`src/rtl/alu_arb_pkg.sv`:
```
// Shared types and constants for the execution-stage ALU arbiter.
package alu_arb_pkg;

    localparam int unsigned DATA_W = 64;
    localparam int unsigned OP_W   = 8;
    localparam int unsigned FLAG_W = 4;
    localparam int unsigned N_REQ  = 2;

    // Flag bit positions within alu_flags / resp_flags.
    localparam int unsigned FLAG_N = 0;
    localparam int unsigned FLAG_Z = 1;
    localparam int unsigned FLAG_C = 2;
    localparam int unsigned FLAG_V = 3;

    typedef logic req_id_t;

    typedef struct packed {
        logic [DATA_W-1:0] operand_a;
        logic [DATA_W-1:0] operand_b;
        logic [OP_W-1:0]   aluop;
    } alu_req_t;

    // Index of a one-hot (or empty) two-way grant vector.
    function automatic req_id_t grant_index(input logic [N_REQ-1:0] grant);
        return req_id_t'(grant[1]);
    endfunction

endpackage

```
`src/rtl/rr_arbiter2.sv`:
```
// Two-way round-robin arbiter; prio names the requester that wins the next tie.
module rr_arbiter2
    import alu_arb_pkg::*;
(
    input  logic             clk,
    input  logic             n_rst,
    input  logic             en,
    input  logic [N_REQ-1:0] req,
    output logic [N_REQ-1:0] grant,
    output logic             prio
);

    always_comb begin
        grant = '0;
        if (en) begin
            case (req)
                2'b01:   grant = 2'b01;
                2'b10:   grant = 2'b10;
                2'b11:   grant = prio ? 2'b10 : 2'b01;
                default: grant = '0;
            endcase
        end
    end

    // The winner hands priority to the other requester; idle cycles leave it alone.
    always_ff @(posedge clk or negedge n_rst) begin
        if (!n_rst) begin
            prio <= 1'b0;
        end else if (|grant) begin
            prio <= ~grant_index(grant);
        end
    end

endmodule

```
`src/rtl/alu_arbiter.sv`:
```
// Shares one combinational ALU between the issue and address paths and
// captures each result into a single tagged response slot.
module alu_arbiter
    import alu_arb_pkg::*;
(
    input  logic              clk,
    input  logic              n_rst,
    input  logic [N_REQ-1:0]  req_valid,
    output logic [N_REQ-1:0]  req_ready,
    input  logic [DATA_W-1:0] req0_operand_a,
    input  logic [DATA_W-1:0] req1_operand_a,
    input  logic [DATA_W-1:0] req0_operand_b,
    input  logic [DATA_W-1:0] req1_operand_b,
    input  logic [OP_W-1:0]   req0_aluop,
    input  logic [OP_W-1:0]   req1_aluop,
    output logic [DATA_W-1:0] alu_a,
    output logic [DATA_W-1:0] alu_b,
    output logic [OP_W-1:0]   alu_op,
    input  logic [DATA_W-1:0] alu_y,
    input  logic [FLAG_W-1:0] alu_flags,
    output logic              resp_valid,
    input  logic              resp_ready,
    output logic              resp_id,
    output logic [DATA_W-1:0] resp_result,
    output logic [FLAG_W-1:0] resp_flags
);

    logic             slot_free_c;
    logic             arb_en_c;
    logic [N_REQ-1:0] grant_c;
    logic             prio;
    req_id_t          sel_id_c;
    alu_req_t         req0_c;
    alu_req_t         req1_c;
    alu_req_t         sel_c;

    // Slot can take a new result if empty or being drained this cycle;
    // nothing is granted while reset is held.
    assign slot_free_c = !resp_valid || resp_ready;
    assign arb_en_c    = slot_free_c && n_rst;

    rr_arbiter2 u_arb (
        .clk   (clk),
        .n_rst (n_rst),
        .en    (arb_en_c),
        .req   (req_valid),
        .grant (grant_c),
        .prio  (prio)
    );

    assign req_ready = grant_c;

    assign req0_c = '{operand_a: req0_operand_a, operand_b: req0_operand_b, aluop: req0_aluop};
    assign req1_c = '{operand_a: req1_operand_a, operand_b: req1_operand_b, aluop: req1_aluop};

    // Idle cycles follow prio so the ALU inputs stay deterministic.
    always_comb begin
        sel_id_c = prio;
        if (|grant_c) begin
            sel_id_c = grant_index(grant_c);
        end
        sel_c = sel_id_c ? req1_c : req0_c;
    end

    assign alu_a  = sel_c.operand_a;
    assign alu_b  = sel_c.operand_b;
    assign alu_op = sel_c.aluop;

    // Response slot: a grant overwrites (no bubble); a bare drain only clears valid.
    always_ff @(posedge clk or negedge n_rst) begin
        if (!n_rst) begin
            resp_valid  <= 1'b0;
            resp_id     <= 1'b0;
            resp_result <= '0;
            resp_flags  <= '0;
        end else if (|grant_c) begin
            resp_valid  <= 1'b1;
            resp_id     <= grant_index(grant_c);
            resp_result <= alu_y;
            resp_flags  <= alu_flags;
        end else if (resp_ready) begin
            resp_valid  <= 1'b0;
        end
    end

endmodule
```
`config.mk`:
```
export PLATFORM = ihp-sg13g2
export DESIGN_NAME = alu_arbiter
export DESIGN_NICKNAME = d
export VERILOG_FILES = /design/src/rtl/alu_arb_pkg.sv /design/src/rtl/rr_arbiter2.sv /design/src/rtl/alu_arbiter.sv
export SDC_FILE = /design/constraint.sdc
export NUM_CORES = 1
export LEC_CHECK = 0
export ABC_AREA = 0
export BUFFER_PORTS_ARGS = -buffer_cell sg13g2_buf_2
export CAP_MARGIN = 20
export CORE_AREA = 20 20 176 163
export DETAILED_ROUTE_END_ITERATION = 6
export DIE_AREA = 0 0 196 183
export MAX_ROUTING_LAYER = Metal4
export PLACE_DENSITY = 0.82
export SLEW_MARGIN = 10
export SYNTH_ARGS = -nofsm -noshare
export SYNTH_HDL_FRONTEND = slang
export SYNTH_SLANG_ARGS = --single-unit
```
`constraint.sdc`:
```
create_clock -name clk -period 1.4 [get_ports clk]
set_clock_uncertainty 0.1 [all_clocks]
set_input_delay 0.07 -clock clk [delete_from_list [all_inputs] [get_ports clk]]
set_output_delay 0.07 -clock clk [all_outputs]
set_load 0.03 [all_outputs]
```
; ---- Yosys cells after proc, flatten, opt, wreduce, memory -nomap -nowiden
; Index checks and enable logic that the tools add are counted.
[classes]
eq_ne = 3
muxes = 7
n_bitwise = 1
n_reduce_logical = 5
[ops]
columns = operator, count
row1 = 136-bit two-way mux, 1
row2 = 2-bit case mux with 3 select lines, 1
row3 = 2-bit == test (second input constant), 2
row4 = 2-bit two-way mux, 2
row5 = 1-bit two-way mux, 3
row6 = 2-bit by 1-bit == test with 1-bit output (second input constant), 1
row7 = 2-bit nonzero test, 1
row8 = 2-bit OR reduction, 1
row9 = 1-bit logical AND, 1
row10 = 1-bit zero test, 1
row11 = 1-bit logical OR, 1
row12 = 1-bit inverter, 1
[totals]
register_bits = 71
input_bits = 345
elab_cells = 21

; ---- Longest topological paths before layout
; Gate-level depths: netlist of run 1.
[depth]
depth_word = 7
mapped_depth = 7

; ---- Cells and area by module
; A second synthesis of run 1 with hierarchy kept.
[unflattened]
hier_cells = 312
area_unflattened_um2 = 7918.0
[modules_own_cells]
columns = mod, instances, cells_each, area_each_um2, seq_area_each_um2
row1 = alu_arbiter, 1, 304, 7812.8, 3429.2
row2 = rr_arbiter2, 1, 8, 105.2, 49.0

; ---- Worst setup path after synthesis of run 1
; Ideal clock, no wire load.
[synth_timing]
kind = register to output
start = register resp_valid
end = output port alu_a[23]
arrival_time_ns = 1.070
setup_slack_ns = 0.160
stages_incl_launch_ff = 8
n_path_buf = 3
cell_sequence = dfrbpq_1 nand2b_2 a21o_1 o21ai_1 buf_8 buf_16 buf_16 mux2_1
[synth_via]
elab_chain_len = 7
[synth_lines]
columns = item, line
row1 = from (decl), alu_arbiter.sv:21  ; output logic resp_valid,
row2 = from (signal assigned), alu_arbiter.sv:72  ; resp_valid <= 1'b0;
row3 = from (signal assigned), alu_arbiter.sv:77  ; resp_valid <= 1'b1;
row4 = from (signal assigned), alu_arbiter.sv:82  ; resp_valid <= 1'b0;
row5 = 1-bit zero test (*), alu_arbiter.sv:39  ; assign slot_free_c = !resp_valid || resp_ready;
row6 = 1-bit logical OR (*), alu_arbiter.sv:39
row7 = 1-bit logical AND (*), alu_arbiter.sv:40  ; assign arb_en_c = slot_free_c && n_rst;
row8 = 2-bit two-way mux (*), rr_arbiter2.sv:15  ; if (en) begin
row9 = 2-bit OR reduction, alu_arbiter.sv:59  ; if (|grant_c) begin
row10 = 1-bit two-way mux (*), alu_arbiter.sv:59
row11 = 136-bit two-way mux (*), alu_arbiter.sv:62  ; sel_c = sel_id_c ? req1_c : req0_c;
row12 = to (decl), alu_arbiter.sv:16  ; output logic [DATA_W-1:0] alu_a,
; Mark *: on every way between the ends. The rest lies on a longest branch, timed or not.

; ---- Worst setup path after layout of run 1
[layout_timing]
start = register resp_valid
end = output port alu_a[9]
; Same word-level chain as after synthesis.

==> results of run 1 <==
## area by class of cell
class                      instances  area share (%)
multi-input combinational        220            23.4
inverter                           2          0.0658
clock buffer                      17            4.53
sequential                        71            21.1
clock inverter                     9           0.296
timing repair buffer             690            50.7
## Yosys cell counts
| cell type | instances |
|---|---|
| o21ai_1 | 2 |
| dfrbpq_1 | 71 |
| buf_8 | 11 |
| buf_16 | 5 |
| nand2_1 | 3 |
| nor2b_1 | 1 |
| buf_4 | 1 |
| nand3_1 | 2 |
| mux2_2 | 6 |
| mux2_1 | 198 |
| nand2b_2 | 1 |
| or2_1 | 1 |
| a21o_1 | 1 |
| inv_1 | 2 |
| a21oi_1 | 4 |
| buf_2 | 6 |
| and2_1 | 1 |
## layer usage
metal   GRT usage, %  share of wire [%]  up-vias
Metal5             -                  0        -
Metal4          1.36                4.5        0
Metal3          23.9                 42      259
Metal2          39.0                 53     2958
Metal1             -                  -     2609
## registers in the layout, indices dropped and copies added, names as in the netlist
name and flops:
resp_result 64, u_arb.prio 1, resp_id 1, resp_valid 1
resp_flags 4
## worst paths after layout
| kind | slack (ns) | endpoint |
|---|---|---|
| max | -0.19 | alu_a[9] |
| min | 0.12 | resp_result[28] |
| max reg2reg | 0.03 | resp_id |
| min reg2reg | 0.21 | resp_id |
| max in group asynchronous | 0.44 | resp_result[13] |
| min in group clk | 0.13 | resp_id |
## where the power goes
group	internal [mW]	total (mW)	switching, mW
clock network	1.73	2.45	0.723
registers	3.17	3.30	0.135
logic	2.86	5.22	2.35
total	7.76	11.0	3.21
## kinds of logic (layout without fill, tap and decap cells)
kind of cell	Yosys count	after routing	synth area share, %
compound gates	7	7	0.849
buf+inv	25	718	7.16
flops	71	71	44.0
mux	204	204	47.0
simple gates	9	9	1.03
## metrics by stage
stage | TNS [ns] | hold WS [ns] | cells
2_1_floorplan | 0 | 0.0670 | 316
3_3_place_gp | 0 | 0.162 | 898
3_5_place_dp | 0 | 0.163 | 898
4_1_cts | -15.48 | 0.0766 | 1005
5_1_grt | -27.41 | 0.111 | 1009
6_report | -17.99 | 0.117 | 1009
## worst reg2reg max path, stage by stage, from the launching register on
cell           delay, ns
dfrbpq_2            0.19
nand2b_2            0.05
buf_1               0.09
buf_1               0.07
nand3_1             0.13
a21oi_1             0.18
dlygate4sd3_1       0.42
a21oi_1             0.03
## timing repair
action | 4_1_cts | 5_1_grt
hold buffers | 72 | 0
hold endpoints to repair | 71 | 0
setup buffers | 9 | 6
endpoints found under the setup margin | 136 | 138
pin swaps | 1 | 0
resized for setup | 194 | 22
==> flow_summary.json, run 1 <==
{
  "cp_slowest_cell": "dfrbpq_2",
  "design.die.area_sq_um": 35900,
  "crit_required_ns": 1.23,
  "hp-class": "input pin to asynchronous set/reset pin",
  "syn_to_final_growth_pct": 109,
  "antenna_cells": 0,
  "mostFrequentLayoutCells": "buf_2, mux2_1, buf_4, dlygate4sd3_1, dfrbpq_1",
  "violations": "fanout limit, setup timing",
  "post-synth-top-area-fraction_pct": 45.4,
  "synth_area_leaders": "mux2_1, dfrbpq_1, buf_8, buf_16, mux2_2",
  "ys_seq_elements": 71,
  "hold_viol": 0,
  "grt_pass1_vias": 5944,
  "power_density_nw_per_um2": 663,
  "crit_path_end_kind": "primary output",
  "cts_buffers": 17,
  "ys_warn_count": 1,
  "grt_max_degree": 17,
  "crit_buf_inv": 5,
  "overflow": 0,
  "critPathMaxFanout": 8,
  "place_area_sq_um": 12900,
  "leakage_nw": 557,
  "dpl.hpwl_mm": 33.7,
  "path_depth": 9,
  "tapCellCount": 0,
  "wl_mm": 44.6,
  "post-route-util_pct": 76.0,
  "die_w_um": 196,
  "syn-instance-count": 316,
  "fin_nets": 1347,
  "total_power_mw": 11.0,
  "layout-drive-gt1-share_pct": 61.1,
  "avgSynthCellArea_sq_um": 25.0,
  "seqCellArea_sq_um": 3480,
  "drv_fanout": 1,
  "syn-num-nets": 661,
  "n_fill_cell": 765,
  "wl_metal4_mm": 1.99,
  "syn_area_sq_um": 7910,
  "clk_pin_slew_ns": 0.03,
  "crit_start": "resp_valid",
  "ant_nets": 0,
  "layout_commonest_cell": "buf_2",
  "slowest_delay_ns": 0.19,
  "metal2_length_mm": 23.7,
  "avgViaCountPerCell": 5.77,
  "grt_pass1_wl_mm": 58.7,
  "slew_violations": 0,
  "cts_root_buf": "buf_8",
  "start_util_pct": 36.3,
  "place_congestion": 0.890,
  "drt_iter0_drc": 489,
  "numClockSinks": 71,
  "cts-htree-levels": 4,
  "period_share_pct": 113,
  "irDropWorstVdd_mv": 10.5,
  "worstPathCellList": "nand2b_2, a21o_1, o21ai_1, buf_4, buf_16, buf_8, buf_8, mux2_1, buf_4",
  "antenna_found_initial": 0,
  "r2r_start": "resp_valid",
  "r2r_cells": 7,
  "yosysTopAreaCell": "mux2_1",
  "multi_input_area_sq_um": 3860,
  "clk_latency_ns": 0.29,
  "setup_violations": 136,
  "crit_family": "buffers and inverters",
  "rsz0062_at_grt": "yes",
  "max_cap_violations": 0,
  "pre_cts_ws_ns": 0.0191,
  "die_y_um": 183,
  "cp-start-kind": "flip-flop",
  "final_area_sq_um": 16500,
  "num_io_pins": 553,
  "status": "finished, violations left",
  "portBuffers": 552,
  "fin_crit_ns": 1.59,
  "core_region_area_sq_um": 21800,
  "crit_type": "flip-flop to primary output",
  "wl_per_cell_um": 44.2,
  "critPathArrivalTime_ns": 1.42,
  "drc_errors": 0,
  "clockBufferDepth": 2,
  "tightest_slew_ns": 0.235,
  "yosysSeqAreaShare_pct": 44.0,
  "tritoncts": "done",
  "synth_cell_types": 17,
  "metal3WireLength_mm": 18.9,
  "max_slew_margin_pct": 90.6,
  "vias": 5826,
  "grtUsageTotal_pct": 21.6,
  "fmax_mhz": 630,
  "dr.pass1.iters": 4,
  "rows": 37,
  "setup_slack_ns": -0.188
}
No activity file was read; power rests on OpenSTA's default activity.
==> run 2: changes to the inputs <==
- CORE_AREA: 20 20 176 163 -> 18 18 170 173
- DIE_AREA: 0 0 196 183 -> 0 0 188 191
- PLACE_DENSITY: 0.82 -> 0.78
==> run 2 against run 1 <==
Effect of this change:
- the flow still finishes with violations (fanout limit, setup timing)
- global-route usage decreased by 1.3 points
- die area increased by 0.11%
- non-clock buffer count decreased by 4
- worst setup slack improved by 0.040 ns
- combinational power decreased by 3%
- routed wire length decreased by 6.3%
- power decreased by 1.1%
- final area decreased by 0.69%
- maximum frequency increased by 2.6%
- first-iteration DRC count decreased by 18%
- via count decreased by 2.8%
- core utilization decreased by 4.4 points
- critical path type unchanged
- critical endpoint is now alu_a[11]
- largest power group unchanged
- highest routed layer unchanged
==> flow_summary.json, run 2 (synthesis results as in run 1) <==
{
  "status": "finished, violations left",
  "violations": "fanout limit, setup timing",
  "die_w_um": 188,
  "clockBufferDepth": 2,
  "design.die.area_sq_um": 35900,
  "num_io_pins": 553,
  "layout_commonest_cell": "buf_2",
  "largest_register": "resp_result",
  "multi_input_area_sq_um": 3860,
  "largest_reg_flops": 64,
  "hp-class": "input pin to flip-flop",
  "crit_required_ns": 1.23,
  "cts_buffers": 17,
  "drt_iter0_drc": 402,
  "rsz0062_at_grt": "yes",
  "critPathMaxFanout": 8,
  "die_y_um": 191,
  "core_region_area_sq_um": 22900,
  "fin_nets": 1343,
  "grtUsageTotal_pct": 20.3,
  "tns_ns": -12.09,
  "tightest_slew_ns": 0.236,
  "worstPathCellList": "nand2b_2, a21o_1, o21ai_1, buf_2, buf_16, buf_8, buf_2, mux2_1, buf_4",
  "period_share_pct": 111,
  "slowest_delay_ns": 0.19,
  "holdWs_ns": 0.0358,
  "clk_latency_ns": 0.29,
  "power.share.clock_pct": 22.6,
  "wl_mm": 41.8,
  "pwr-share-seq_pct": 30.5,
  "tritoncts": "done",
  "dr.pass1.iters": 4,
  "place_area_sq_um": 12900,
  "crit_path_end_kind": "primary output",
  "seqCellArea_sq_um": 3480,
  "place_congestion": 0.940,
  "wl_per_cell_um": 41.6,
  "slew_violations": 0,
  "critPathArrivalTime_ns": 1.38,
  "ant_nets": 0,
  "drc_errors": 0,
  "vias": 5660,
  "hold_viol": 0,
  "leakage_nw": 628,
  "drv_fanout": 1,
  "setup_slack_ns": -0.148,
  "clk_pin_slew_ns": 0.03,
  "layout-drive-gt1-share_pct": 61.6,
  "power_frac_comb_pct": 46.8,
  "mostFrequentLayoutCells": "buf_2, mux2_1, buf_4, dlygate4sd3_1, dfrbpq_1",
  "tapCellCount": 0,
  "antenna_cells": 0,
  "numClockSinks": 71,
  "avgViaCountPerCell": 5.63,
  "antenna_found_initial": 0,
  "crit_type": "flip-flop to primary output",
  "cp_slowest_cell": "dfrbpq_2",
  "cts-htree-levels": 4,
  "setup_violations": 136,
  "intPower_mw": 7.67,
  "fmax_mhz": 646,
  "portBuffers": 552,
  "grt_pass1_wl_mm": 55.6,
  "grt_pass1_vias": 5703,
  "largest_registers": "resp_result (64), resp_flags (4)",
  "cp-start-kind": "flip-flop",
  "switching_share_pct": 29.3,
  "irDropWorstVdd_mv": 6.35,
  "start_util_pct": 34.5,
  "n_fill_cell": 909,
  "p_switching_mw": 3.17,
  "grt_max_degree": 17,
  "overflow": 0,
  "final_area_sq_um": 16400,
  "rows": 40,
  "syn_to_final_growth_pct": 108,
  "max_slew_margin_pct": 90.6,
  "post-route-util_pct": 71.6,
  "cts_root_buf": "buf_8",
  "power_density_nw_per_um2": 660,
  "max_cap_violations": 0,
  "total_power_mw": 10.8,
  "fin_crit_ns": 1.55,
  "dpl.hpwl_mm": 32.1,
  "crit_top_cell": "buf_2"
}
-- run 2: worst max-delay path: cells and delay by family, from the launching register on --
family,cells,cell delay [ns]
simple gates,1,0.06
flops,1,0.19
mux,1,0.18
buf+inv,5,0.50
compound gates,2,0.16
-- run 2: final cells by class --
cell class                 count  area share, %
clock inverter                 9          0.298
clock buffer                  17           4.56
multi-input combinational    220           23.5
timing repair buffer         686           50.3
inverter                       2         0.0663
sequential                    71           21.2
-- run 2: repair_timing --
action / 4_1_cts / 5_1_grt
resized for setup: 190 / 16
endpoints found under the hold margin: 70 / 0
setup endpoints to repair: 136 / 165
pin swaps: 1 / 1
cloned: 0 / 0
setup buffers: 4 / 10
hold buffers: 71 / 0
-- run 2: per-stage QoR --
step	std cells	setup slack [ns]
CTS	997	-0.148
detailed placement	896	-0.0985
floorplan	316	0.160
global placement	896	-0.119
finish	1005	-0.148
global route	1005	-0.224
-- run 2: path summary, 6_finish.rpt --
kind	from	endpoint	slack, ns	cells past startpoint
setup / recovery	resp_valid	alu_a[11]	-0.15	9
hold / removal	resp_ready	resp_valid	0.04	4
setup reg to reg	resp_valid	resp_result[54]	0.11	7
hold reg to reg	resp_id	resp_id	0.19	2
max in group asynchronous	n_rst	resp_result[4]	0.32	5
min in group asynchronous	n_rst	resp_result[53]	0.11	2
-- run 2: per-layer routing --
layer / global-route usage (%) / up-vias / wire, um
Metal1: - / 2593 / -
Metal2: 37.9 / 2844 / 22200
Metal3: 21.5 / 223 / 17400
Metal4: 1.21 / 0 / 2110
Metal5: - / - / 0
-- run 2: power groups by stage --
stage          sequential, mW  clock [mW]  combinational, mW
6_report                 3.31        2.46               5.08
5_1_grt                  3.34        2.56               5.23
4_1_cts                  3.30        2.47               4.81
3_5_place_dp             3.31           0               3.94
3_3_place_gp             3.31           0               3.91
2_1_floorplan            3.62           0               2.30
==> run 3: changes to the inputs <==
- MAX_ROUTING_LAYER: Metal4 -> not set
- PLACE_DENSITY: 0.78 -> not set
- PLACE_DENSITY_LB_ADDON: not set -> 0.2
==> run 3 against run 2 <==
Effect of this change:
- the flow still finishes with violations (fanout limit, setup timing)
- sequential cell count did not move
- power increased by 4.4%
- final area is 3.7% higher
- clock-buffer cell count unchanged
- core utilization up 2.6 points
- worst hold slack lost 0.012 ns
- die area unchanged
- largest power group unchanged
- combinational power increased by 9.8%
- highest routed layer unchanged
- worst setup slack got worse by 0.026 ns
- via count rose by 2.1%
==> flow_summary.json, run 3 (synthesis results as in run 1) <==
{
  "status": "finished, violations left",
  "violations": "fanout limit, setup timing",
  "setup_slack_ns": -0.175,
  "cts_root_buf": "buf_8",
  "dr.pass1.iters": 4,
  "rsz0062_at_grt": "yes",
  "antenna_cells": 0,
  "drc_errors": 0,
  "pre_cts_ws_ns": -0.140,
  "holdWs_ns": 0.0237,
  "leakage_nw": 610,
  "fin_crit_ns": 1.57,
  "setup_violations": 136,
  "hp-class": "input pin to flip-flop",
  "portBuffers": 552,
  "ant_nets": 0,
  "tapCellCount": 0,
  "die_w_um": 188,
  "wl_metal4_mm": 1.79,
  "wl_mm": 43.0,
  "crit_required_ns": 1.23,
  "grt_max_degree": 17,
  "core_region_area_sq_um": 22900,
  "mostFrequentLayoutCells": "buf_2, mux2_1, buf_4, dlygate4sd3_1, dfrbpq_1",
  "slew_violations": 0,
  "overflow": 0,
  "die_y_um": 191,
  "critPathArrivalTime_ns": 1.40,
  "tritoncts": "done",
  "num_io_pins": 553,
  "fin_nets": 1349,
  "place_congestion": 0.747,
  "grtUsageTotal_pct": 14.8,
  "clk_pin_slew_ns": 0.03,
  "max_slew_margin_pct": 89.7,
  "wl_per_cell_um": 42.5,
  "total_power_mw": 11.3,
  "crit_path_end_kind": "primary output",
  "final_area_sq_um": 17000,
  "rows": 40,
  "cts_buffers": 17,
  "grt_pass1_wl_mm": 56.3,
  "syn_to_final_growth_pct": 115,
  "avgViaCountPerCell": 5.72,
  "crit_type": "flip-flop to primary output",
  "fmax_mhz": 635,
  "irDropWorstVdd_mv": 6.43,
  "largest_registers": "resp_result (64), resp_flags (4)",
  "place_area_sq_um": 13000,
  "antenna_found_initial": 0,
  "max_cap_violations": 0,
  "layout_commonest_cell": "buf_2",
  "design.die.area_sq_um": 35900,
  "tightest_slew_ns": 0.259,
  "period_share_pct": 112,
  "power_density_nw_per_um2": 665,
  "numClockSinks": 71,
  "clockBufferDepth": 2,
  "vias": 5779,
  "cts-htree-levels": 4,
  "start_util_pct": 34.5,
  "largest_register": "resp_result",
  "grt_pass1_vias": 5822,
  "hold_viol": 0,
  "dpl.hpwl_mm": 32.5,
  "tns_ns": -14.55,
  "metal3WireLength_mm": 18.1,
  "largest_reg_flops": 64,
  "drt_iter0_drc": 405,
  "layout-drive-gt1-share_pct": 62.6,
  "drv_fanout": 1,
  "cp-start-kind": "flip-flop",
  "clk_latency_ns": 0.29,
  "critPathMaxFanout": 8,
  "metal2_length_mm": 23.1
}
## run 3: cell count changes in the layout (fill, tap and decap cells not counted), sizes merged
cell,previous run,this run
buf,632,638
## run 3: area by class of cell
| class | count | area, sq um |
|---|---|---|
| Clock buffer | 17 | 749 |
| Clock inverter | 9 | 49.0 |
| Fill cell | 855 | 5910 |
| Inverter | 2 | 10.9 |
| Multi-Input combinational cell | 220 | 3870 |
| Sequential cell | 71 | 3480 |
| Timing Repair Buffer | 692 | 8860 |
## run 3: per-stage QoR
step,std cells,util [%]
6_report,1011,74.2
5_1_grt,1011,74.2
4_1_cts,1006,72.1
3_5_place_dp,902,56.7
3_3_place_gp,898,56.5
2_1_floorplan,316,-
## run 3: what timing repair did
action / 4_1_cts / 5_1_grt
gates resized for setup: 212 / 35
setup endpoints to repair: 136 / 136
gates cloned: 0 / 0
hold buffers: 71 / 0
pin swaps: 1 / 0
setup buffers: 7 / 6
endpoints found under the hold margin: 71 / 0
## run 3: critical path, cell delays in order, from the launching register on
cell	delay [ns]
dfrbpq_2	0.19
nand2b_2	0.06
a21o_1	0.11
o21ai_1	0.06
buf_8	0.14
buf_16	0.10
buf_16	0.07
buf_16	0.07
mux2_1	0.19
buf_4	0.12
## run 3: where the power goes
group	internal [mW]	switching [mW]	total (mW)
sequential	3.17	0.142	3.31
combinational	3.17	2.41	5.58
clock	1.73	0.707	2.43
total	8.07	3.26	11.3
## run 3: worst paths after layout
kind / end / slack [ns] / start / cells after the start
hold reg to reg: resp_result[51] / 0.22 / resp_result[51] / 1
hold / removal: resp_id / 0.02 / req_valid[1] / 4
min in group asynchronous: resp_flags[1] / 0.06 / n_rst / 2
max in group asynchronous: resp_result[8] / 0.42 / n_rst / 5
setup / recovery: alu_a[48] / -0.17 / resp_valid / 9
setup reg to reg: resp_result[37] / 0.09 / resp_valid / 6
## run 3: layer usage
metal	global-route usage, %	part of all wire [%]
Metal2	38.4	54
Metal3	22.3	42
Metal4	0.566	4.2
Metal5	0	0
